File: src/rtl/neuromorphic_asic_bridge_if.sv
`default_nettype none
// +------------------------------------------------------------------------+
// | neuromorphic_asic_bridge_if                                            |
// | AXI4-Lite bus bundle between host interconnect and the ASIC bridge.    |
// | Revision: 1.0                                                          |
// +------------------------------------------------------------------------+
interface neuromorphic_asic_bridge_if;
  logic [8:0]  S_AXI_AWADDR;
  logic        S_AXI_AWVALID;
  logic        S_AXI_AWREADY;
  logic [31:0] S_AXI_WDATA;
  logic [3:0]  S_AXI_WSTRB;
  logic        S_AXI_WVALID;
  logic        S_AXI_WREADY;
  logic [1:0]  S_AXI_BRESP;
  logic        S_AXI_BVALID;
  logic        S_AXI_BREADY;
  logic [8:0]  S_AXI_ARADDR;
  logic        S_AXI_ARVALID;
  logic        S_AXI_ARREADY;
  logic [31:0] S_AXI_RDATA;
  logic [1:0]  S_AXI_RRESP;
  logic        S_AXI_RVALID;
  logic        S_AXI_RREADY;

  modport master (
    output S_AXI_AWADDR, S_AXI_AWVALID, S_AXI_WDATA, S_AXI_WSTRB, S_AXI_WVALID,
           S_AXI_BREADY, S_AXI_ARADDR, S_AXI_ARVALID, S_AXI_RREADY,
    input  S_AXI_AWREADY, S_AXI_WREADY, S_AXI_BRESP, S_AXI_BVALID,
           S_AXI_ARREADY, S_AXI_RDATA, S_AXI_RRESP, S_AXI_RVALID
  );

  modport slave (
    input  S_AXI_AWADDR, S_AXI_AWVALID, S_AXI_WDATA, S_AXI_WSTRB, S_AXI_WVALID,
           S_AXI_BREADY, S_AXI_ARADDR, S_AXI_ARVALID, S_AXI_RREADY,
    output S_AXI_AWREADY, S_AXI_WREADY, S_AXI_BRESP, S_AXI_BVALID,
           S_AXI_ARREADY, S_AXI_RDATA, S_AXI_RRESP, S_AXI_RVALID
  );
endinterface
`default_nettype wire

File: src/rtl/neuromorphic_asic_bridge.sv
`default_nettype none
// +------------------------------------------------------------------------+
// | neuromorphic_asic_bridge                                               |
// | AXI4-Lite register bridge driving digit bus, LEDs and XADC mux; the    |
// | PWM/slow-clock LED generator is built only when PWM_BLK_EN is defined. |
// | Revision: 1.0                                                          |
// +------------------------------------------------------------------------+
module neuromorphic_asic_bridge (
  input  logic                             S_AXI_ACLK,
  input  logic                             S_AXI_ARESET,
  neuromorphic_asic_bridge_if.slave        s_axi,
  output logic [15:0]                      digit,
  output logic [7:0]                       leds,
  input  logic                             VP,
  input  logic                             VN,
  output logic [3:0]                       XADC_MUXADDR
);
  localparam int NUM_REGS       = 11;
  localparam int IDX_NET_IN     = 1;
  localparam int IDX_LED        = 2;
  localparam int IDX_DBG        = 3;
  localparam int IDX_PWM_DIV    = 8;
  localparam int IDX_PWM_DUTY   = 9;
  localparam int IDX_XADC       = 10;
  localparam logic [3:0] IDX_STATUS = 4'd11;

  logic [31:0] regs_q [NUM_REGS];
  logic [31:0] regs_d [NUM_REGS];
  logic        awready_q, awready_d;
  logic        bvalid_q, bvalid_d;
  logic        arready_q, arready_d;
  logic        rvalid_q, rvalid_d;
  logic [31:0] rdata_q, rdata_d;
  logic [1:0]  vp_sync_q, vp_sync_d;
  logic [1:0]  vn_sync_q, vn_sync_d;
  logic        wr_fire, rd_fire;
  logic [3:0]  wr_idx, rd_idx;
  logic [31:0] rd_word;
  logic        unused_inputs;

  assign unused_inputs = ^{s_axi.S_AXI_WSTRB, s_axi.S_AXI_AWADDR[8:6], s_axi.S_AXI_AWADDR[1:0],
                           s_axi.S_AXI_ARADDR[8:6], s_axi.S_AXI_ARADDR[1:0]};

  always_comb begin
    wr_idx  = s_axi.S_AXI_AWADDR[5:2];
    rd_idx  = s_axi.S_AXI_ARADDR[5:2];
    wr_fire = awready_q & s_axi.S_AXI_AWVALID & s_axi.S_AXI_WVALID;
    rd_fire = arready_q & s_axi.S_AXI_ARVALID;

    // Ready is a one-cycle pulse; the ~ready term stops a second accept of the same beat.
    awready_d = s_axi.S_AXI_AWVALID & s_axi.S_AXI_WVALID & ~bvalid_q & ~awready_q;
    arready_d = s_axi.S_AXI_ARVALID & ~rvalid_q & ~arready_q;
    bvalid_d  = wr_fire | (bvalid_q & ~s_axi.S_AXI_BREADY);
    rvalid_d  = rd_fire | (rvalid_q & ~s_axi.S_AXI_RREADY);

    rd_word = 32'h0;
    for (int i = 0; i < NUM_REGS; i++) begin
      if (rd_idx == 4'(i)) rd_word = regs_q[i];
    end
    if (rd_idx == IDX_STATUS) rd_word = {30'b0, vn_sync_q[1], vp_sync_q[1]};
    rdata_d = rd_fire ? rd_word : rdata_q;

    for (int i = 0; i < NUM_REGS; i++) begin
      regs_d[i] = (wr_fire && (wr_idx == 4'(i))) ? s_axi.S_AXI_WDATA : regs_q[i];
    end

    vp_sync_d = {vp_sync_q[0], VP};
    vn_sync_d = {vn_sync_q[0], VN};
  end

  always_ff @(posedge S_AXI_ACLK) begin
    if (S_AXI_ARESET) begin
      for (int i = 0; i < NUM_REGS; i++) regs_q[i] <= 32'h0;
      awready_q <= 1'b0;
      bvalid_q  <= 1'b0;
      arready_q <= 1'b0;
      rvalid_q  <= 1'b0;
      rdata_q   <= 32'h0;
      vp_sync_q <= 2'b00;
      vn_sync_q <= 2'b00;
    end else begin
      for (int i = 0; i < NUM_REGS; i++) regs_q[i] <= regs_d[i];
      awready_q <= awready_d;
      bvalid_q  <= bvalid_d;
      arready_q <= arready_d;
      rvalid_q  <= rvalid_d;
      rdata_q   <= rdata_d;
      vp_sync_q <= vp_sync_d;
      vn_sync_q <= vn_sync_d;
    end
  end

  assign s_axi.S_AXI_AWREADY = awready_q;
  assign s_axi.S_AXI_WREADY  = awready_q;
  assign s_axi.S_AXI_BRESP   = 2'b00;
  assign s_axi.S_AXI_BVALID  = bvalid_q;
  assign s_axi.S_AXI_ARREADY = arready_q;
  assign s_axi.S_AXI_RDATA   = rdata_q;
  assign s_axi.S_AXI_RRESP   = 2'b00;
  assign s_axi.S_AXI_RVALID  = rvalid_q;

  assign digit        = regs_q[IDX_NET_IN][15:0];
  assign XADC_MUXADDR = regs_q[IDX_XADC][3:0];

`ifdef PWM_BLK_EN
  logic [31:0] cnt_q, cnt_d;
  logic [31:0] phase_mask;
  logic [4:0]  div;
  logic        pwm_q, pwm_d;
  logic        slow_clk_q, slow_clk_d;

  always_comb begin
    div        = regs_q[IDX_PWM_DIV][4:0];
    phase_mask = (32'd1 << div) - 32'd1;
    cnt_d      = cnt_q + 32'd1;
    // Compare against the full 32-bit duty so DUTY >= 2^D saturates high.
    pwm_d      = (cnt_q & phase_mask) < regs_q[IDX_PWM_DUTY];
    slow_clk_d = cnt_q[div];
    if (regs_q[IDX_DBG][6])      leds = {8{pwm_q}};
    else if (regs_q[IDX_DBG][3]) leds = {regs_q[IDX_LED][7:1], slow_clk_q};
    else                         leds = regs_q[IDX_LED][7:0];
  end

  always_ff @(posedge S_AXI_ACLK) begin
    if (S_AXI_ARESET) begin
      cnt_q      <= 32'h0;
      pwm_q      <= 1'b0;
      slow_clk_q <= 1'b0;
    end else begin
      cnt_q      <= cnt_d;
      pwm_q      <= pwm_d;
      slow_clk_q <= slow_clk_d;
    end
  end
`else
  assign leds = regs_q[IDX_LED][7:0];
`endif

endmodule
`default_nettype wire

File: src/flat_wrapper.sv
// flat-port wrapper written by rule: the top's interface ports become plain ports
module neuromorphic_asic_bridge_flat 
  (S_AXI_ACLK, S_AXI_ARESET, digit, leds, VP, VN, XADC_MUXADDR, s_axi_S_AXI_AWADDR, s_axi_S_AXI_AWVALID, s_axi_S_AXI_WDATA, s_axi_S_AXI_WSTRB, s_axi_S_AXI_WVALID, s_axi_S_AXI_BREADY, s_axi_S_AXI_ARADDR, s_axi_S_AXI_ARVALID, s_axi_S_AXI_RREADY, s_axi_S_AXI_AWREADY, s_axi_S_AXI_WREADY, s_axi_S_AXI_BRESP, s_axi_S_AXI_BVALID, s_axi_S_AXI_ARREADY, s_axi_S_AXI_RDATA, s_axi_S_AXI_RRESP, s_axi_S_AXI_RVALID);
  neuromorphic_asic_bridge_if s_axi_i ();
  input  logic S_AXI_ACLK;
  input  logic S_AXI_ARESET;
  output logic [15:0] digit;
  output logic [7:0] leds;
  input  logic VP;
  input  logic VN;
  output logic [3:0] XADC_MUXADDR;
  input wire logic [$bits(s_axi_i.S_AXI_AWADDR)-1:0] s_axi_S_AXI_AWADDR;
  input wire logic [$bits(s_axi_i.S_AXI_AWVALID)-1:0] s_axi_S_AXI_AWVALID;
  input wire logic [$bits(s_axi_i.S_AXI_WDATA)-1:0] s_axi_S_AXI_WDATA;
  input wire logic [$bits(s_axi_i.S_AXI_WSTRB)-1:0] s_axi_S_AXI_WSTRB;
  input wire logic [$bits(s_axi_i.S_AXI_WVALID)-1:0] s_axi_S_AXI_WVALID;
  input wire logic [$bits(s_axi_i.S_AXI_BREADY)-1:0] s_axi_S_AXI_BREADY;
  input wire logic [$bits(s_axi_i.S_AXI_ARADDR)-1:0] s_axi_S_AXI_ARADDR;
  input wire logic [$bits(s_axi_i.S_AXI_ARVALID)-1:0] s_axi_S_AXI_ARVALID;
  input wire logic [$bits(s_axi_i.S_AXI_RREADY)-1:0] s_axi_S_AXI_RREADY;
  output wire logic [$bits(s_axi_i.S_AXI_AWREADY)-1:0] s_axi_S_AXI_AWREADY;
  output wire logic [$bits(s_axi_i.S_AXI_WREADY)-1:0] s_axi_S_AXI_WREADY;
  output wire logic [$bits(s_axi_i.S_AXI_BRESP)-1:0] s_axi_S_AXI_BRESP;
  output wire logic [$bits(s_axi_i.S_AXI_BVALID)-1:0] s_axi_S_AXI_BVALID;
  output wire logic [$bits(s_axi_i.S_AXI_ARREADY)-1:0] s_axi_S_AXI_ARREADY;
  output wire logic [$bits(s_axi_i.S_AXI_RDATA)-1:0] s_axi_S_AXI_RDATA;
  output wire logic [$bits(s_axi_i.S_AXI_RRESP)-1:0] s_axi_S_AXI_RRESP;
  output wire logic [$bits(s_axi_i.S_AXI_RVALID)-1:0] s_axi_S_AXI_RVALID;
  assign s_axi_i.S_AXI_AWADDR = s_axi_S_AXI_AWADDR;
  assign s_axi_i.S_AXI_AWVALID = s_axi_S_AXI_AWVALID;
  assign s_axi_i.S_AXI_WDATA = s_axi_S_AXI_WDATA;
  assign s_axi_i.S_AXI_WSTRB = s_axi_S_AXI_WSTRB;
  assign s_axi_i.S_AXI_WVALID = s_axi_S_AXI_WVALID;
  assign s_axi_i.S_AXI_BREADY = s_axi_S_AXI_BREADY;
  assign s_axi_i.S_AXI_ARADDR = s_axi_S_AXI_ARADDR;
  assign s_axi_i.S_AXI_ARVALID = s_axi_S_AXI_ARVALID;
  assign s_axi_i.S_AXI_RREADY = s_axi_S_AXI_RREADY;
  assign s_axi_S_AXI_AWREADY = s_axi_i.S_AXI_AWREADY;
  assign s_axi_S_AXI_WREADY = s_axi_i.S_AXI_WREADY;
  assign s_axi_S_AXI_BRESP = s_axi_i.S_AXI_BRESP;
  assign s_axi_S_AXI_BVALID = s_axi_i.S_AXI_BVALID;
  assign s_axi_S_AXI_ARREADY = s_axi_i.S_AXI_ARREADY;
  assign s_axi_S_AXI_RDATA = s_axi_i.S_AXI_RDATA;
  assign s_axi_S_AXI_RRESP = s_axi_i.S_AXI_RRESP;
  assign s_axi_S_AXI_RVALID = s_axi_i.S_AXI_RVALID;
  neuromorphic_asic_bridge u_core (.S_AXI_ACLK(S_AXI_ACLK), .S_AXI_ARESET(S_AXI_ARESET), .s_axi(s_axi_i), .digit(digit), .leds(leds), .VP(VP), .VN(VN), .XADC_MUXADDR(XADC_MUXADDR));
endmodule
File: config.mk
export PLATFORM = asap7
export DESIGN_NAME = neuromorphic_asic_bridge_flat
export DESIGN_NICKNAME = d
export VERILOG_FILES = /design/src/rtl/neuromorphic_asic_bridge_if.sv /design/src/rtl/neuromorphic_asic_bridge.sv /design/src/flat_wrapper.sv
export SDC_FILE = /design/constraint.sdc
export NUM_CORES = 1
export LEC_CHECK = 0
export ABC_CLOCK_PERIOD_IN_PS = 400
export BUFFER_PORTS_ARGS = -buffer_cell BUFx4_ASAP7_75t_R
export CAP_MARGIN = 20
export CORE_MARGIN = 1
export CORE_UTILIZATION = 55
export CORNER = WC
export CTS_CLUSTER_DIAMETER = 8
export DETAILED_ROUTE_END_ITERATION = 8
export GPL_TIMING_DRIVEN = 0
export PLACE_DENSITY = 0.87
export SLEW_MARGIN = 40
export SYNTH_ARGS = -nofsm -noshare
export SYNTH_HDL_FRONTEND = slang
export SYNTH_SLANG_ARGS = --single-unit
File: constraint.sdc
# times in ps, capacitances in fF
create_clock -name S_AXI_ACLK -period 400 [get_ports S_AXI_ACLK]
set_input_delay 40 -clock S_AXI_ACLK [delete_from_list [all_inputs] [get_ports S_AXI_ACLK]]
set_output_delay 40 -clock S_AXI_ACLK [all_outputs]
set_load 2 [all_outputs]
File: asap7_excerpts/config.mk
# From asap7/config.mk (excerpt)
# A value set with ?= is a default, which the design's own settings replace.
export DONT_USE_CELLS          = *x1p*_ASAP7* *xp*_ASAP7*
export DONT_USE_CELLS          += SDF* ICG*
export IO_PLACER_H             ?= M4
export IO_PLACER_V             ?= M5
export MIN_ROUTING_LAYER       ?= M2
export MIN_CLK_ROUTING_LAYER   ?= M4
export MAX_ROUTING_LAYER       ?= M7
File: asap7_excerpts/tech.lef
# From asap7/lef/asap7_tech_1x_201209.lef (excerpt)
LAYER M1
  TYPE ROUTING ;
  DIRECTION VERTICAL ;
  PITCH 0.036 ;
  WIDTH 0.018 ;
END M1
LAYER M2
  TYPE ROUTING ;
  DIRECTION HORIZONTAL ;
  WIDTH 0.018 ;
  PITCH 0.045 0.036 ;
END M2
LAYER M3
  TYPE ROUTING ;
  DIRECTION VERTICAL ;
  PITCH 0.036 ;
  WIDTH 0.018 ;
END M3
LAYER M4
  TYPE ROUTING ;
  DIRECTION HORIZONTAL ;
  PITCH 0.048 ;
  WIDTH 0.024 ;
END M4
LAYER M5
  TYPE ROUTING ;
  DIRECTION VERTICAL ;
  PITCH 0.048 ;
  WIDTH 0.024 ;
END M5
LAYER M6
  TYPE ROUTING ;
  DIRECTION HORIZONTAL ;
  PITCH 0.064 ;
  WIDTH 0.032 ;
END M6
LAYER M7
  TYPE ROUTING ;
  DIRECTION VERTICAL ;
  PITCH 0.064 ;
  WIDTH 0.032 ;
  TYPE ROUTING ;
  DIRECTION VERTICAL ;
END M7
# From asap7/lef/asap7sc7p5t_28_R_1x_220121a.lef (excerpt)
SITE asap7sc7p5t
  CLASS CORE ;
  SIZE 0.054 BY 0.270 ;
END asap7sc7p5t
File: asap7_excerpts/setRC.tcl
# From asap7/setRC.tcl (excerpt)
# Resistance in kohm and capacitance in fF, per um of wire. Final timing uses extracted values instead.
set_layer_rc -layer M2 -resistance 4.62311E-02 -capacitance 1.84542E-01
set_layer_rc -layer M3 -resistance 3.63251E-02 -capacitance 1.53955E-01
set_layer_rc -layer M4 -resistance 2.03083E-02 -capacitance 1.89434E-01
set_layer_rc -layer M5 -resistance 1.93005E-02 -capacitance 1.71593E-01
set_layer_rc -layer M6 -resistance 1.18619E-02 -capacitance 1.76146E-01
set_layer_rc -layer M7 -resistance 1.25311E-02 -capacitance 1.47030E-01
set_wire_rc -signal -resistance 3.23151E-02 -capacitance 1.73323E-01
set_wire_rc -clock -resistance 5.13971E-02 -capacitance 1.44549E-01
File: asap7_excerpts/cells.lib
/* Parts of the Liberty data used for synthesis and timing (excerpt, values as in the source).
   Cells: for some kinds of gate, the type with the most instances after synthesis (run 1). It also
   covers part of the worst setup path after layout (run 1). Some of that path's arcs have their
   delay table, with only the index points near the path's slews and loads. Where several tables fit
   an arc's edges, the slowest sets its delay; tables that set no delay on this path are left out.
   Further tables are examples, with their first few index points only. All files have the units and
   conditions of the first. Other cells, attributes and tables are omitted. */
/* asap7/lib/NLDM/asap7sc7p5t_INVBUF_RVT_SS_nldm_220122.lib.gz */
library (asap7sc7p5t_INVBUF_RVT_SS_nldm_211120) {
  delay_model : table_lookup;
  capacitive_load_unit (1,ff);
  leakage_power_unit : "1pW";
  time_unit : "1ps";
  voltage_unit : "1V";
  input_threshold_pct_fall : 50;
  input_threshold_pct_rise : 50;
  nom_temperature : 100;
  nom_voltage : 0.63;
  output_threshold_pct_fall : 50;
  output_threshold_pct_rise : 50;
  slew_lower_threshold_pct_fall : 10;
  slew_lower_threshold_pct_rise : 10;
  slew_upper_threshold_pct_fall : 90;
  slew_upper_threshold_pct_rise : 90;
  operating_conditions (PVT_0P63V_100C) {
    process : 1;
    temperature : 100;
    voltage : 0.63;
  }
  lu_table_template (delay_template_7x7_x1) {
    variable_1 : input_net_transition;
    variable_2 : total_output_net_capacitance;
  }
  cell (BUFx2_ASAP7_75t_R) {
    area : 0.0729;
    leakage_power () {
      value : 1885.9;
    }
    pin (Y) {
      direction : output;
      function : "A";
    }
    pin (A) {
      direction : input;
      capacitance : 0.5065;
    }
  }
  cell (BUFx6f_ASAP7_75t_R) {
    area : 0.1458;
    pin (Y) {
      direction : output;
      function : "A";
      timing () {
        related_pin : "A";
        timing_sense : positive_unate;
        timing_type : combinational;
        cell_rise (delay_template_7x7_x1) {
          index_1 ("20, 40, 80");
          index_2 ("2.88, 5.76");
          values ( \
            "26.0903, 29.8465", \
            "32.6793, 36.4116", \
            "41.9632, 45.89" \
          );
        }
      }
    }
    pin (A) {
      direction : input;
      capacitance : 1.11924;
    }
  }
}
/* asap7/lib/NLDM/asap7sc7p5t_OA_RVT_SS_nldm_211120.lib.gz */
library (asap7sc7p5t_OA_RVT_SS_nldm_211120) {
  lu_table_template (delay_template_7x7_x1) {
    variable_1 : input_net_transition;
    variable_2 : total_output_net_capacitance;
  }
  power_lut_template (power_template_7x7_x1) {
    variable_1 : input_transition_time;
    variable_2 : total_output_net_capacitance;
  }
  cell (OA211x2_ASAP7_75t_R) {
    area : 0.11664;
    leakage_power () {
      value : 2244.72;
    }
    pin (Y) {
      direction : output;
      function : "(A1 * B * C) + (A2 * B * C)";
      timing () {
        related_pin : "B";
        timing_sense : positive_unate;
        timing_type : combinational;
        when : "(A1 * !A2 * C)";
        cell_rise (delay_template_7x7_x1) {
          index_1 ("20, 40");
          index_2 ("1.44, 2.88, 5.76");
          values ( \
            "42.9015, 49.4173, 60.3467", \
            "48.0849, 54.5806, 65.5004" \
          );
        }
      }
      internal_power () {
        related_pin : "C";
        when : "(!A1 * A2 * B)";
        rise_power (power_template_7x7_x1) {
          index_1 ("5, 10");
          index_2 ("1.44, 2.88, 5.76");
          values ( \
            "0.144204, 0.147983, 0.153356", \
            "0.143526, 0.147316, 0.152739" \
          );
        }
      }
    }
    pin (A1) {
      direction : input;
      capacitance : 0.452518;
    }
    pin (A2) {
      direction : input;
      capacitance : 0.481403;
    }
    pin (B) {
      direction : input;
      capacitance : 0.364942;
    }
    pin (C) {
      direction : input;
      capacitance : 0.375156;
    }
  }
}
/* asap7/lib/NLDM/asap7sc7p5t_SEQ_RVT_SS_nldm_220123.lib */
library (asap7sc7p5t_SEQ_RVT_SS_nldm_220123) {
  lu_table_template (delay_template_7x7) {
    variable_1 : input_net_transition;
    variable_2 : total_output_net_capacitance;
  }
  power_lut_template (passive_power_template_7x1) {
    variable_1 : input_transition_time;
  }
  cell (DFFHQNx1_ASAP7_75t_R) {
    area : 0.2916;
    leakage_power () {
      value : 3148.24;
    }
    pin (QN) {
      direction : output;
      function : "IQN";
      timing () {
        related_pin : "CLK";
        timing_sense : non_unate;
        timing_type : rising_edge;
        cell_fall (delay_template_7x7) {
          index_1 ("10, 20, 40, 80");
          index_2 ("2.88, 5.76");
          values ( \
            "92.1511, 111.196", \
            "95.7604, 114.813", \
            "102.591, 121.647", \
            "113.216, 132.27" \
          );
        }
      }
    }
    pin (CLK) {
      direction : input;
      capacitance : 0.446638;
      internal_power () {
        when : "(!D * !QN)";
        fall_power (passive_power_template_7x1) {
          index_1 ("5, 10");
          values ( \
            "0.451302, 0.449199" \
          );
        }
      }
    }
    pin (D) {
      direction : input;
      capacitance : 0.524726;
    }
    ff (IQN,IQNN) {
      clocked_on : "CLK";
      next_state : "!D";
    }
  }
}
/* asap7/lib/NLDM/asap7sc7p5t_SIMPLE_RVT_SS_nldm_211120.lib.gz */
library (asap7sc7p5t_SIMPLE_RVT_SS_nldm_211120) {
  lu_table_template (delay_template_7x7_x1) {
    variable_1 : input_net_transition;
    variable_2 : total_output_net_capacitance;
  }
  cell (NAND2x1_ASAP7_75t_R) {
    area : 0.08748;
    leakage_power () {
      value : 1019.9;
    }
    pin (Y) {
      direction : output;
      function : "(!A) + (!B)";
      timing () {
        related_pin : "B";
        timing_sense : negative_unate;
        timing_type : combinational;
        cell_rise (delay_template_7x7_x1) {
          index_1 ("10, 20, 40");
          index_2 ("0.72, 1.44");
          values ( \
            "13.9611, 18.9133", \
            "17.548, 22.3197", \
            "23.1055, 29.3877" \
          );
        }
      }
    }
    pin (A) {
      direction : input;
      capacitance : 0.924899;
    }
    pin (B) {
      direction : input;
      capacitance : 0.924444;
    }
  }
  cell (OR3x1_ASAP7_75t_R) {
    area : 0.08748;
    pin (Y) {
      direction : output;
      function : "(A) + (B) + (C)";
      timing () {
        related_pin : "A";
        timing_sense : positive_unate;
        timing_type : combinational;
        cell_fall (delay_template_7x7_x1) {
          index_1 ("10, 20, 40, 80");
          index_2 ("0.72, 1.44, 2.88, 5.76");
          values ( \
            "41.0128, 46.5391, 55.5728, 71.062", \
            "43.2267, 48.7517, 57.772, 73.2835", \
            "48.7704, 54.2611, 63.2867, 78.7947", \
            "58.1873, 64.1409, 73.3708, 89.0467" \
          );
        }
      }
    }
    pin (A) {
      direction : input;
      capacitance : 0.549179;
    }
    pin (B) {
      direction : input;
      capacitance : 0.510903;
    }
    pin (C) {
      direction : input;
      capacitance : 0.511424;
    }
  }
}
### Yosys cells after proc, flatten, opt, wreduce, memory -nomap -nowiden

Memories as Yosys holds them, arrays and structs flattened.
Index checks and enable logic that the tools add are counted.

| word-level totals | value |
|---|---|
| memory bits (writable) | 352 |
| memories | 1 |
| flip-flop bits (word level) | 40 |
| logic and storage cells | 108 |
| input bits | 63 |

Memories:

| name | depth | width | rd ports | clocked after memory_dff | wr ports | line | text |
|---|---|---|---|---|---|---|---|
| u_core.regs_q | 11 | 32 | 11 | 0 | 11 | neuromorphic_asic_bridge.sv:27 | `logic [31:0] regs_q [NUM_REGS];` |

| operators by class | value |
|---|---|
| eq/ne operators | 21 |
| bitwise gates (word level) | 29 |
| muxes and demuxes | 37 |
| reduce and logical (&&, ||, !) cells | 13 |

Operators by type and width:

| kind | number |
|---|---|
| $mux W32 | 34 |
| $eq A4 B3 Y1 const B | 8 |
| $eq A4 B4 Y1 const B | 7 |
| $eq A4 B2 Y1 const B | 4 |
| $or A1 B1 Y1 | 13 |
| $logic_and A1 B1 Y1 | 11 |
| $and A1 B1 Y1 | 10 |
| $eq A4 B1 Y1 const B | 2 |
| $logic_not A4 Y1 | 2 |
| $not A1 Y1 | 6 |
| $mux W1 | 3 |

### Logic depth before layout (Yosys ltp)

Gate-level depths: netlist (run 1).

| depth | value |
|---|---|
| word-level depth | 13 |
| mapped depth | 8 |
| depth with buffers taken out | 5 |

### Least setup slack after synthesis (run 1)

Ideal clock, no wire load.

| timing | value |
|---|---|
| path type | flip-flop to flip-flop |
| start | register u_core.awready_q (netlist: u_core.s_axi.S_AXI_AWREADY) |
| end | memory u_core.regs_q[2][6] (netlist: u_core.regs_q[1][6]) |
| cell stages (with the launch flop) | 8 |
| data arrival time | 383.5 ps |
| clock period less this slack | 410.4 ps |
| buffers on the path | 3 |
| setup time | 26.8 ps |
| required time | 373.2 ps |
| setup slack | -10.4 ps |
| path through | DFFHQNx1 OR4x2 OR3x1 BUFx12f BUFx12f NAND2x1 OA211x2 BUFx6f |

RTL lines:

| what | line | text |
|---|---|---|
| from (decl) | neuromorphic_asic_bridge.sv:29 | `logic awready_q, awready_d;` |
| from (signal assigned) | neuromorphic_asic_bridge.sv:83 | `awready_q <= awready_d;` |
| to (decl) | neuromorphic_asic_bridge.sv:27 |  |

### Use of the excerpt's cells after synthesis (run 1)

Cells by type:

| cell | number | area of all instances (um^2) |
|---|---|---|
| DFFHQNx1 | 392 | 114.307 |
| NAND2x1 | 387 | 33.855 |
| OA211x2 | 386 | 45.023 |
| BUFx2 | 292 | 21.287 |
| BUFx6f | 200 | 29.160 |
| OR3x1 | 58 | 5.074 |
| other types (34) | 588 | 67.928 |
| all cells | 2303 | 316.634 |

### Cell delays on the worst setup path of the routed design (run 1)

With extracted wires. A load is pins plus wire; the timer also models wire resistance, so a delay can differ from the table's value at that load.

| launch | value |
|---|---|
| path type | flip-flop to flip-flop |
| clock arrival at the launching flip-flop | 139.0 ps |

Arcs:

| cell | timing arc | edges | wire delay to the input (ps) | slew at the input (ps) | load (fF) | cell delay (ps) |
|---|---|---|---|---|---|---|
| DFFHQNx1 | CLK -> QN | rise -> fall | 0.0 | 23.4 | 3.13 | 98.4 |
| OR4x2 | B -> Y | fall -> fall | 0.2 | 57.8 | 2.62 | 83.7 |
| OR3x1 | A -> Y | fall -> fall | 0.2 | 34.6 | 1.58 | 53.5 |
| BUFx12 | A -> Y | fall -> fall | 0.2 | 27.8 | 22.30 | 49.3 |
| BUFx12f | A -> Y | fall -> fall | 11.9 | 53.1 | 7.64 | 39.9 |
| NAND2x1 | B -> Y | fall -> rise | 1.0 | 16.9 | 0.87 | 17.4 |
| OA211x2 | B -> Y | rise -> rise | 0.1 | 29.3 | 1.38 | 45.0 |
| BUFx6f | A -> Y | rise -> rise | 0.2 | 23.1 | 0.56 | 24.1 |

| at the end point | value |
|---|---|
| data arrival time | 564.2 ps |
| required time | 518.3 ps |
| setup slack | -45.8 ps |

==> metrics.txt, run 1 <==
# TYPE chip_impl_metric gauge
chip_impl_info{name="run_status",value="complete, but fails checks"} 1
chip_impl_info{name="failed_checks",value="setup timing"} 1
chip_impl_metric{name="timing.final.hold_violations",unit=""} 0
chip_impl_metric{name="max_stage_delay",unit="ps"} 98
chip_impl_info{name="worstHoldPathType",value="primary input to flip-flop"} 1
chip_impl_metric{name="p_int",unit="uW"} 1410
chip_impl_metric{name="std_cell_rows",unit=""} 88
chip_impl_metric{name="worst_skew_pair.late_latency",unit="ps"} 141
chip_impl_metric{name="ioPinCount",unit=""} 132
chip_impl_metric{name="slew_limit_headroom",unit="%"} 58.6
chip_impl_metric{name="die_w",unit="um"} 26.0
chip_impl_metric{name="tritoncts.num_buffers",unit=""} 27
chip_impl_metric{name="finalCriticalPeriod",unit="ps"} 446
chip_impl_metric{name="final_antenna_net_count",unit=""} 0
chip_impl_metric{name="worst_setup_hold_path_clk_slew",unit="ps"} 23
chip_impl_metric{name="h-tree-depth",unit=""} 1
chip_impl_metric{name="seqPwrFrac",unit="%"} 49.3
chip_impl_metric{name="wire_length_of_the_first_global_routing_pass",unit="um"} 12100
chip_impl_metric{name="synthCells",unit=""} 2303
chip_impl_info{name="post-synth-top-area-cell",value="DFFHQNx1_ASAP7_75t_R"} 1
chip_impl_metric{name="share_of_the_yosys_chip_area_belonging_to_registers",unit="%"} 36.1
chip_impl_metric{name="pre_cts_slack",unit="ps"} -60.1
chip_impl_metric{name="final_util",unit="%"} 62.3
chip_impl_info{name="timing.critical_path.to",value="u_core.regs_q[2][3]"} 1
chip_impl_info{name="path_cells",value="OR4x2 -> OR3x1 -> BUFx12 -> BUFx12f -> NAND2x1 -> OA211x2 -> BUFx6f"} 1
chip_impl_metric{name="timing.critical_path.required",unit="ps"} 518
chip_impl_metric{name="switchingPower",unit="uW"} 472
chip_impl_metric{name="globalRouteOverflowTotal",unit=""} 0
chip_impl_metric{name="layout.nets",unit=""} 2576
chip_impl_metric{name="final_min_period_over_clock_period",unit="%"} 111
chip_impl_metric{name="dpl.hpwl",unit="um"} 6240
chip_impl_metric{name="power-per-cell-area",unit="mW/mm2"} 5320
chip_impl_metric{name="power.share.switching",unit="%"} 25.0
chip_impl_metric{name="critical_path.max_fanout",unit=""} 10
chip_impl_metric{name="total_leakage_power",unit="uW"} 6.38
chip_impl_metric{name="synth_top_cell_area_share",unit="%"} 36.1
chip_impl_metric{name="initial_utilization",unit="%"} 55.7
chip_impl_metric{name="remaining_drc_errors",unit=""} 0
chip_impl_metric{name="n_antenna_cell",unit=""} 0
chip_impl_metric{name="aggregate_global_route_resource_usage",unit="%"} 14.5
chip_impl_metric{name="async_reset_ff_share",unit="%"} 0
chip_impl_metric{name="worst-endpoint-arrival",unit="ps"} 564
chip_impl_metric{name="setup_viol_count_final",unit=""} 344
chip_impl_info{name="worst_setup_path_start_kind",value="flip-flop"} 1
chip_impl_metric{name="timing_worst_slew_pin_value",unit="ps"} 133
chip_impl_info{name="crit-reg2reg-capture",value="u_core.regs_q[2][3]"} 1
chip_impl_metric{name="peakVddDrop",unit="mV"} 3.13
chip_impl_info{name="critical_path.startpoint",value="u_core.s_axi.S_AXI_AWREADY"} 1
chip_impl_metric{name="post_synth_instance_area",unit="um2"} 317
chip_impl_metric{name="final-max-slew-violation-count",unit=""} 0
chip_impl_metric{name="flow.area_growth_from_synthesis",unit="%"} 11.8
chip_impl_metric{name="final.setup_skew",unit="ps"} 15.1
chip_impl_metric{name="first_global_vias",unit=""} 20300
chip_impl_metric{name="design.die.area",unit="um2"} 676
chip_impl_metric{name="chipHeight",unit="um"} 26.0
chip_impl_info{name="critical-path-slowest-cell",value="DFFHQNx1_ASAP7_75t_R"} 1
chip_impl_info{name="yosys-top-cells-count",value="DFFHQNx1_ASAP7_75t_R, NAND2x1_ASAP7_75t_R, OA211x2_ASAP7_75t_R"} 1
chip_impl_info{name="primary_ff_master_synth",value="DFFHQNx1_ASAP7_75t_R"} 1
chip_impl_metric{name="route.vias.total",unit=""} 22700
chip_impl_metric{name="dr.first_iter.drc_count",unit=""} 622
chip_impl_metric{name="flop_to_flop_setup_slack",unit="ps"} -46
chip_impl_metric{name="yosys_warnings",unit=""} 2
chip_impl_info{name="largest_cells_by_area_after_synthesis",value="DFFHQNx1_ASAP7_75t_R, OA211x2_ASAP7_75t_R, NAND2x1_ASAP7_75t_R"} 1
chip_impl_metric{name="final_layout_size_suffix_gt1_share",unit="%"} 55.8
chip_impl_info{name="cts.root.buffer_cell",value="BUFx8_ASAP7_75t_R"} 1
chip_impl_metric{name="synth.ff_latch_count",unit=""} 392
chip_impl_metric{name="cts_sink_cnt",unit=""} 392
chip_impl_info{name="classification_of_the_worst_setup_path",value="flip-flop to flip-flop"} 1
chip_impl_metric{name="buffer_ports.inserted",unit=""} 110
chip_impl_metric{name="dr.pass1.iters",unit=""} 4
chip_impl_info{name="top_count_cell_post_synth",value="DFFHQNx1_ASAP7_75t_R"} 1
chip_impl_info{name="tritoncts",value="done"} 1
chip_impl_metric{name="clockPowerShare",unit="%"} 41.9
chip_impl_metric{name="postSynthAreaPerCell",unit="um2"} 0.137
chip_impl_metric{name="routedWlPerCell",unit="um"} 3.10
chip_impl_metric{name="power_frac_comb",unit="%"} 8.8
chip_impl_metric{name="final_weighted_congestion_in_routability_driven_placement",unit=""} 0.663
chip_impl_metric{name="yosysUniqueCellTypes",unit=""} 40
chip_impl_metric{name="max_freq",unit="MHz"} 2240
chip_impl_info{name="crit-reg2reg-launch",value="u_core.s_axi.S_AXI_AWREADY"} 1
chip_impl_info{name="endpoint_kind",value="flip-flop"} 1
chip_impl_metric{name="worstRegToRegCells",unit=""} 7
chip_impl_metric{name="core_area",unit="um2"} 568
chip_impl_metric{name="cts-root-to-sink-buffers",unit=""} 3
chip_impl_metric{name="final_critical_path_setup_slack",unit="ps"} -45.8
chip_impl_metric{name="maximum_number_of_pins_on_one_net_before_global_route_repair",unit=""} 23
chip_impl_metric{name="max-cap-violations",unit=""} 0
chip_impl_metric{name="routed_wirelength",unit="um"} 8400
chip_impl_info{name="rsz0062_at_grt",value="yes"} 1
chip_impl_metric{name="via_per_inst",unit=""} 8.39
[critical path, delay by kind of cell (launching register included)]
kind	cells	cell delay [ps]
compound gates	1	45
flops	1	98
simple gates	3	155
buf+inv	3	113
[metrics by stage]
| stage | std cells | hold slack (ps) | total power, uW | instance area [um2] | TNS (ps) |
|---|---|---|---|---|---|
| floorplan | 2306 | 45.4 | 1060 | 317 | -1569 |
| global route | 2708 | 2.79 | 1910 | 354 | -11885 |
| finish | 2708 | 7.56 | 1880 | 354 | -9851 |
| CTS | 2702 | 1.06 | 1880 | 352 | -7937 |
| detailed placement | 2592 | 80.0 | 1110 | 333 | -11261 |
| global placement | 2592 | 82.0 | 1110 | 333 | -10012 |
[final cells by class]
cell class,count,area [um2]
Clock inverter,15,3.21
Tap cell,176,5.13
Buffer,594,67.1
Multi-Input combinational cell,1219,131
Tie cell,4,0.175
Clock buffer,33,9.48
Inverter,79,3.51
Timing Repair Buffer,196,20.3
Fill cell,2584,214
Sequential cell,392,114
[flip-flops by register name, indices dropped and copies added, names as in the netlist]
register,cells
u_core.vp_sync_q,2
u_core.s_axi.S_AXI_ARREADY,1
u_core.vn_sync_q,2
u_core.s_axi.S_AXI_BVALID,1
u_core.regs_q,352
u_core.s_axi.S_AXI_AWREADY,1
u_core.s_axi.S_AXI_RDATA,32
u_core.s_axi.S_AXI_RVALID,1
[power groups by stage]
stage          clock network (uW)  logic, uW  registers (uW)
2_1_floorplan                   0        104             959
3_3_place_gp                    0        152             961
3_5_place_dp                    0        153             961
4_1_cts                       785        161             930
5_1_grt                       810        169             929
6_report                      789        166             930
[how the worst min path moves through the flow]
stage | from | endpoint | slack (ps) | depth (start not counted)
CTS | s_axi_S_AXI_WVALID | u_core.s_axi.S_AXI_AWREADY | 1 | 4
finish | s_axi_S_AXI_WVALID | u_core.s_axi.S_AXI_AWREADY | 8 | 4
detailed placement | u_core.vn_sync_q[0] | u_core.vn_sync_q[1] | 80 | 1
floorplan | s_axi_S_AXI_ARVALID | u_core.s_axi.S_AXI_ARREADY | 45 | 1
global placement | u_core.vp_sync_q[0] | u_core.vp_sync_q[1] | 82 | 1
global route | s_axi_S_AXI_WVALID | u_core.s_axi.S_AXI_AWREADY | 3 | 4
[cells by family (layout without fill, tap and decap cells)]
family / count (synthesis) / in the layout / synth area share [%]
compound gates: 620 / 620 / 23.9
buf+inv: 691 / 917 / 22.7
flops: 392 / 392 / 36.1
other cells: 1 / 4 / 0.0138
simple gates: 599 / 599 / 17.3
[layout by cell type, fill, tap and decap left out, drive strengths merged, types with 6 or more instances in the layout]
cell	n
OR5	28
OR3	58
OA21	34
OR4	20
AO221	24
OA22	47
OA211	386
NOR2	18
AOI221	17
AO21	58
BUF	823
INV	87
OAI21	12
DFFHQN	392
OA222	13
NAND2	388
CKINVDC	7
OR2	24
AND2	36
AND4	20
OA33	6
AOI22	10
[per-layer routing]
layer | GRT usage (%) | up-vias | routed length (um) | part of all wire, %
M7 | 0 | - | 0 | 0
M6 | 0 | 0 | 12 | 0.14
M5 | 2.48 | 16 | 234 | 2.8
M4 | 4.44 | 249 | 1290 | 15
M3 | 30.8 | 2055 | 4170 | 50
M2 | 32.4 | 12300 | 2690 | 32
M1 | - | 8103 | - | -
[timing repair]
| action | in CTS | in global routing |
|---|---|---|
| cloned | 6 | 3 |
| gates resized for setup | 38 | 29 |
| pin swaps | 40 | 24 |
| endpoints found under the hold margin | 42 | 0 |
| hold buffers | 54 | 0 |
| endpoints found under the setup margin | 352 | 351 |
| setup buffers | 10 | 13 |
(Power assumes the default switching activity.)
==> inputs of run 2 (changes only) <==
Settings changed: CELL_PAD_IN_SITES_DETAIL_PLACEMENT from default to 1, CELL_PAD_IN_SITES_GLOBAL_PLACEMENT from default to 2, CORE_UTILIZATION 55 to 38.
==> metrics.txt, run 2 (synthesized netlist as in run 1, its figures left out) <==
# TYPE chip_impl_metric gauge
chip_impl_info{name="run_status",value="complete, but fails checks"} 1
chip_impl_info{name="failed_checks",value="setup timing"} 1
chip_impl_metric{name="stdcell_area",unit="um2"} 361
chip_impl_metric{name="globalRouteOverflowTotal",unit=""} 0
chip_impl_metric{name="design.die.area",unit="um2"} 953
chip_impl_metric{name="final_min_period_over_clock_period",unit="%"} 115
chip_impl_metric{name="final_util",unit="%"} 43.7
chip_impl_info{name="mostFrequentLayoutCell",value="DFFHQNx1_ASAP7_75t_R"} 1
chip_impl_metric{name="dr.pass1.iters",unit=""} 4
chip_impl_info{name="top_register",value="u_core.regs_q"} 1
chip_impl_metric{name="ioPinCount",unit=""} 132
chip_impl_info{name="classification_of_the_worst_setup_path",value="flip-flop to flip-flop"} 1
chip_impl_metric{name="maximum_number_of_pins_on_one_net_before_global_route_repair",unit=""} 23
chip_impl_metric{name="max_freq",unit="MHz"} 2180
chip_impl_metric{name="detailroute.wirelength.m3",unit="um"} 4870
chip_impl_info{name="worstHoldPathType",value="primary input to flip-flop"} 1
chip_impl_metric{name="std_cell_rows",unit=""} 106
chip_impl_metric{name="timing_worst_slew_pin_value",unit="ps"} 138
chip_impl_metric{name="buffer_ports.inserted",unit=""} 110
chip_impl_info{name="critical_path.startpoint",value="u_core.s_axi.S_AXI_AWREADY"} 1
chip_impl_metric{name="setup_viol_count_final",unit=""} 361
chip_impl_metric{name="largest_reg_flops",unit=""} 352
chip_impl_metric{name="timing.final.hold_violations",unit=""} 0
chip_impl_metric{name="finalCriticalPeriod",unit="ps"} 459
chip_impl_metric{name="routedWlPerCell",unit="um"} 3.48
chip_impl_metric{name="die_w",unit="um"} 30.9
chip_impl_metric{name="placement.cell_area",unit="um2"} 336
chip_impl_metric{name="via_per_inst",unit=""} 8.15
chip_impl_metric{name="worstRegToRegCells",unit=""} 7
chip_impl_metric{name="final_cell_count_no_fill",unit=""} 2813
chip_impl_info{name="cp_top_family",value="simple AND/OR/NAND/NOR gates"} 1
chip_impl_info{name="cts.root.buffer_cell",value="BUFx8_ASAP7_75t_R"} 1
chip_impl_info{name="timing.critical_path.to",value="u_core.regs_q[2][50]"} 1
chip_impl_metric{name="worst_setup_hold_path_clk_slew",unit="ps"} 25
chip_impl_metric{name="n_antenna_cell",unit=""} 0
chip_impl_metric{name="max_stage_delay",unit="ps"} 96
chip_impl_metric{name="h-tree-depth",unit=""} 1
chip_impl_metric{name="remaining_drc_errors",unit=""} 0
chip_impl_metric{name="final-max-slew-violation-count",unit=""} 0
chip_impl_info{name="crit-reg2reg-launch",value="u_core.s_axi.S_AXI_AWREADY"} 1
chip_impl_info{name="tritoncts",value="done"} 1
chip_impl_info{name="crit-reg2reg-capture",value="u_core.regs_q[2][50]"} 1
chip_impl_metric{name="chipHeight",unit="um"} 30.9
chip_impl_info{name="rsz0062_at_grt",value="yes"} 1
chip_impl_metric{name="worst_hold_path_cell_count",unit=""} 4
chip_impl_metric{name="final_weighted_congestion_in_routability_driven_placement",unit=""} 0.608
chip_impl_metric{name="total_leakage_power",unit="uW"} 6.29
chip_impl_metric{name="flop_to_flop_setup_slack",unit="ps"} -59
chip_impl_metric{name="timing.critical_path.required",unit="ps"} 526
chip_impl_metric{name="final_layout_size_suffix_gt1_share",unit="%"} 58.1
chip_impl_metric{name="aggregate_global_route_resource_usage",unit="%"} 11.8
chip_impl_metric{name="cts-root-to-sink-buffers",unit=""} 3
chip_impl_metric{name="power-per-cell-area",unit="mW/mm2"} 5620
chip_impl_metric{name="peakVddDrop",unit="mV"} 3.79
chip_impl_metric{name="dr_wl_m4",unit="um"} 938
chip_impl_metric{name="worstSetupPathDepth",unit=""} 7
chip_impl_metric{name="layout.nets",unit=""} 2585
chip_impl_metric{name="wire_length_of_the_first_global_routing_pass",unit="um"} 13600
chip_impl_metric{name="pre_cts_slack",unit="ps"} -75.8
chip_impl_info{name="path_cells",value="OR4x2 -> OR3x1 -> BUFx12 -> BUFx12f -> NAND2x2 -> OA211x2 -> BUFx6f"} 1
chip_impl_metric{name="numPlacedInstances",unit=""} 2682
chip_impl_info{name="worst_setup_path_start_kind",value="flip-flop"} 1
chip_impl_metric{name="cts_sink_cnt",unit=""} 392
chip_impl_metric{name="flow.area_growth_from_synthesis",unit="%"} 14.0
chip_impl_metric{name="final.setup_skew",unit="ps"} 20.8
chip_impl_info{name="endpoint_kind",value="flip-flop"} 1
chip_impl_metric{name="cp.buffers_inverters",unit=""} 3
chip_impl_info{name="layout_common_cells",value="DFFHQNx1_ASAP7_75t_R, BUFx2_ASAP7_75t_R, OA211x2_ASAP7_75t_R, NAND2x1_ASAP7_75t_R, BUFx6f_ASAP7_75t_R"} 1
chip_impl_metric{name="worst_skew_pair.late_latency",unit="ps"} 155
chip_impl_metric{name="core_area",unit="um2"} 825
chip_impl_metric{name="route.layer.m2.wl",unit="um"} 3750
chip_impl_metric{name="slew_limit_headroom",unit="%"} 56.9
chip_impl_metric{name="final.setup.tns",unit="ps"} -12640
chip_impl_metric{name="first_global_vias",unit=""} 21000
chip_impl_metric{name="dpl.hpwl",unit="um"} 7230
chip_impl_metric{name="dr.first_iter.drc_count",unit=""} 574
chip_impl_metric{name="routed_wirelength",unit="um"} 9780
chip_impl_metric{name="initial_utilization",unit="%"} 38.4
chip_impl_metric{name="final_antenna_net_count",unit=""} 0
chip_impl_metric{name="tritoncts.num_buffers",unit=""} 31
chip_impl_metric{name="critical_path.max_fanout",unit=""} 8
chip_impl_metric{name="worst-endpoint-arrival",unit="ps"} 585
chip_impl_info{name="critical-path-slowest-cell",value="DFFHQNx1_ASAP7_75t_R"} 1
chip_impl_metric{name="final_critical_path_setup_slack",unit="ps"} -58.7
chip_impl_metric{name="max-cap-violations",unit=""} 0
chip_impl_metric{name="route.vias.total",unit=""} 22900
run 2: worst min-delay path by stage:
stage	to	start	slack, ps
6_report	u_core.regs_q[0][52]	s_axi_S_AXI_WDATA[20]	5
5_1_grt	u_core.vp_sync_q[0]	VP	2
4_1_cts	u_core.regs_q[0][51]	s_axi_S_AXI_WDATA[19]	0.4
3_5_place_dp	u_core.vp_sync_q[1]	u_core.vp_sync_q[0]	75
3_3_place_gp	u_core.vp_sync_q[1]	u_core.vp_sync_q[0]	75
2_1_floorplan	u_core.s_axi.S_AXI_ARREADY	s_axi_S_AXI_ARVALID	45
run 2: report_power, final:
| group | total (uW) | internal [uW] | leakage (uW) | switching [uW] |
|---|---|---|---|---|
| combinational | 177 | 69.6 | 5.02 | 102 |
| clock | 923 | 507 | 0.291 | 416 |
| sequential | 930 | 924 | 0.987 | 5.13 |
| total | 2030 | 1500 | 6.29 | 523 |
run 2: metal layers:
metal	global-route usage (%)	up-vias
M6	0	0
M3	25.1	1440
M5	1.81	2
M4	2.65	188
M2	27.4	13200
M7	0	-
M1	-	8127
run 2: stage by stage:
stage / hold WS, ps / total power (uW)
final: 4.98 / 2030
after floorplan: 45.4 / 1060
after global placement: 75.1 / 1120
after detailed placement: 75.5 / 1120
after global routing: 2.29 / 2060
after CTS: 0.433 / 2020
run 2: cell type report:
| type | count | area (um2) |
|---|---|---|
| buffer | 537 | 58.4 |
| clock buffer | 40 | 11.3 |
| clock inverter | 18 | 4.58 |
| fill | 4827 | 464 |
| inverter | 79 | 3.53 |
| multi-input combinational | 1219 | 134 |
| sequential | 392 | 114 |
| tap | 266 | 7.76 |
| tie | 4 | 0.175 |
| timing repair buffer | 258 | 26.9 |
run 2: what timing repair did:
action | CTS | global route
setup buffers | 17 | 8
endpoints found under the setup margin | 364 | 375
pin swaps | 58 | 54
hold buffers | 85 | 20
gates cloned | 10 | 8
resized for setup | 90 | 78
hold endpoints to repair | 49 | 19
run 2: worst register-to-register path: cells and delay by family, from the launching register on:
kind	cells	stage delay (ps)
flip-flops	1	96
AO/OA/AOI/OAI	1	43
buffers and inverters	3	129
AND/OR/NAND/NOR	3	166
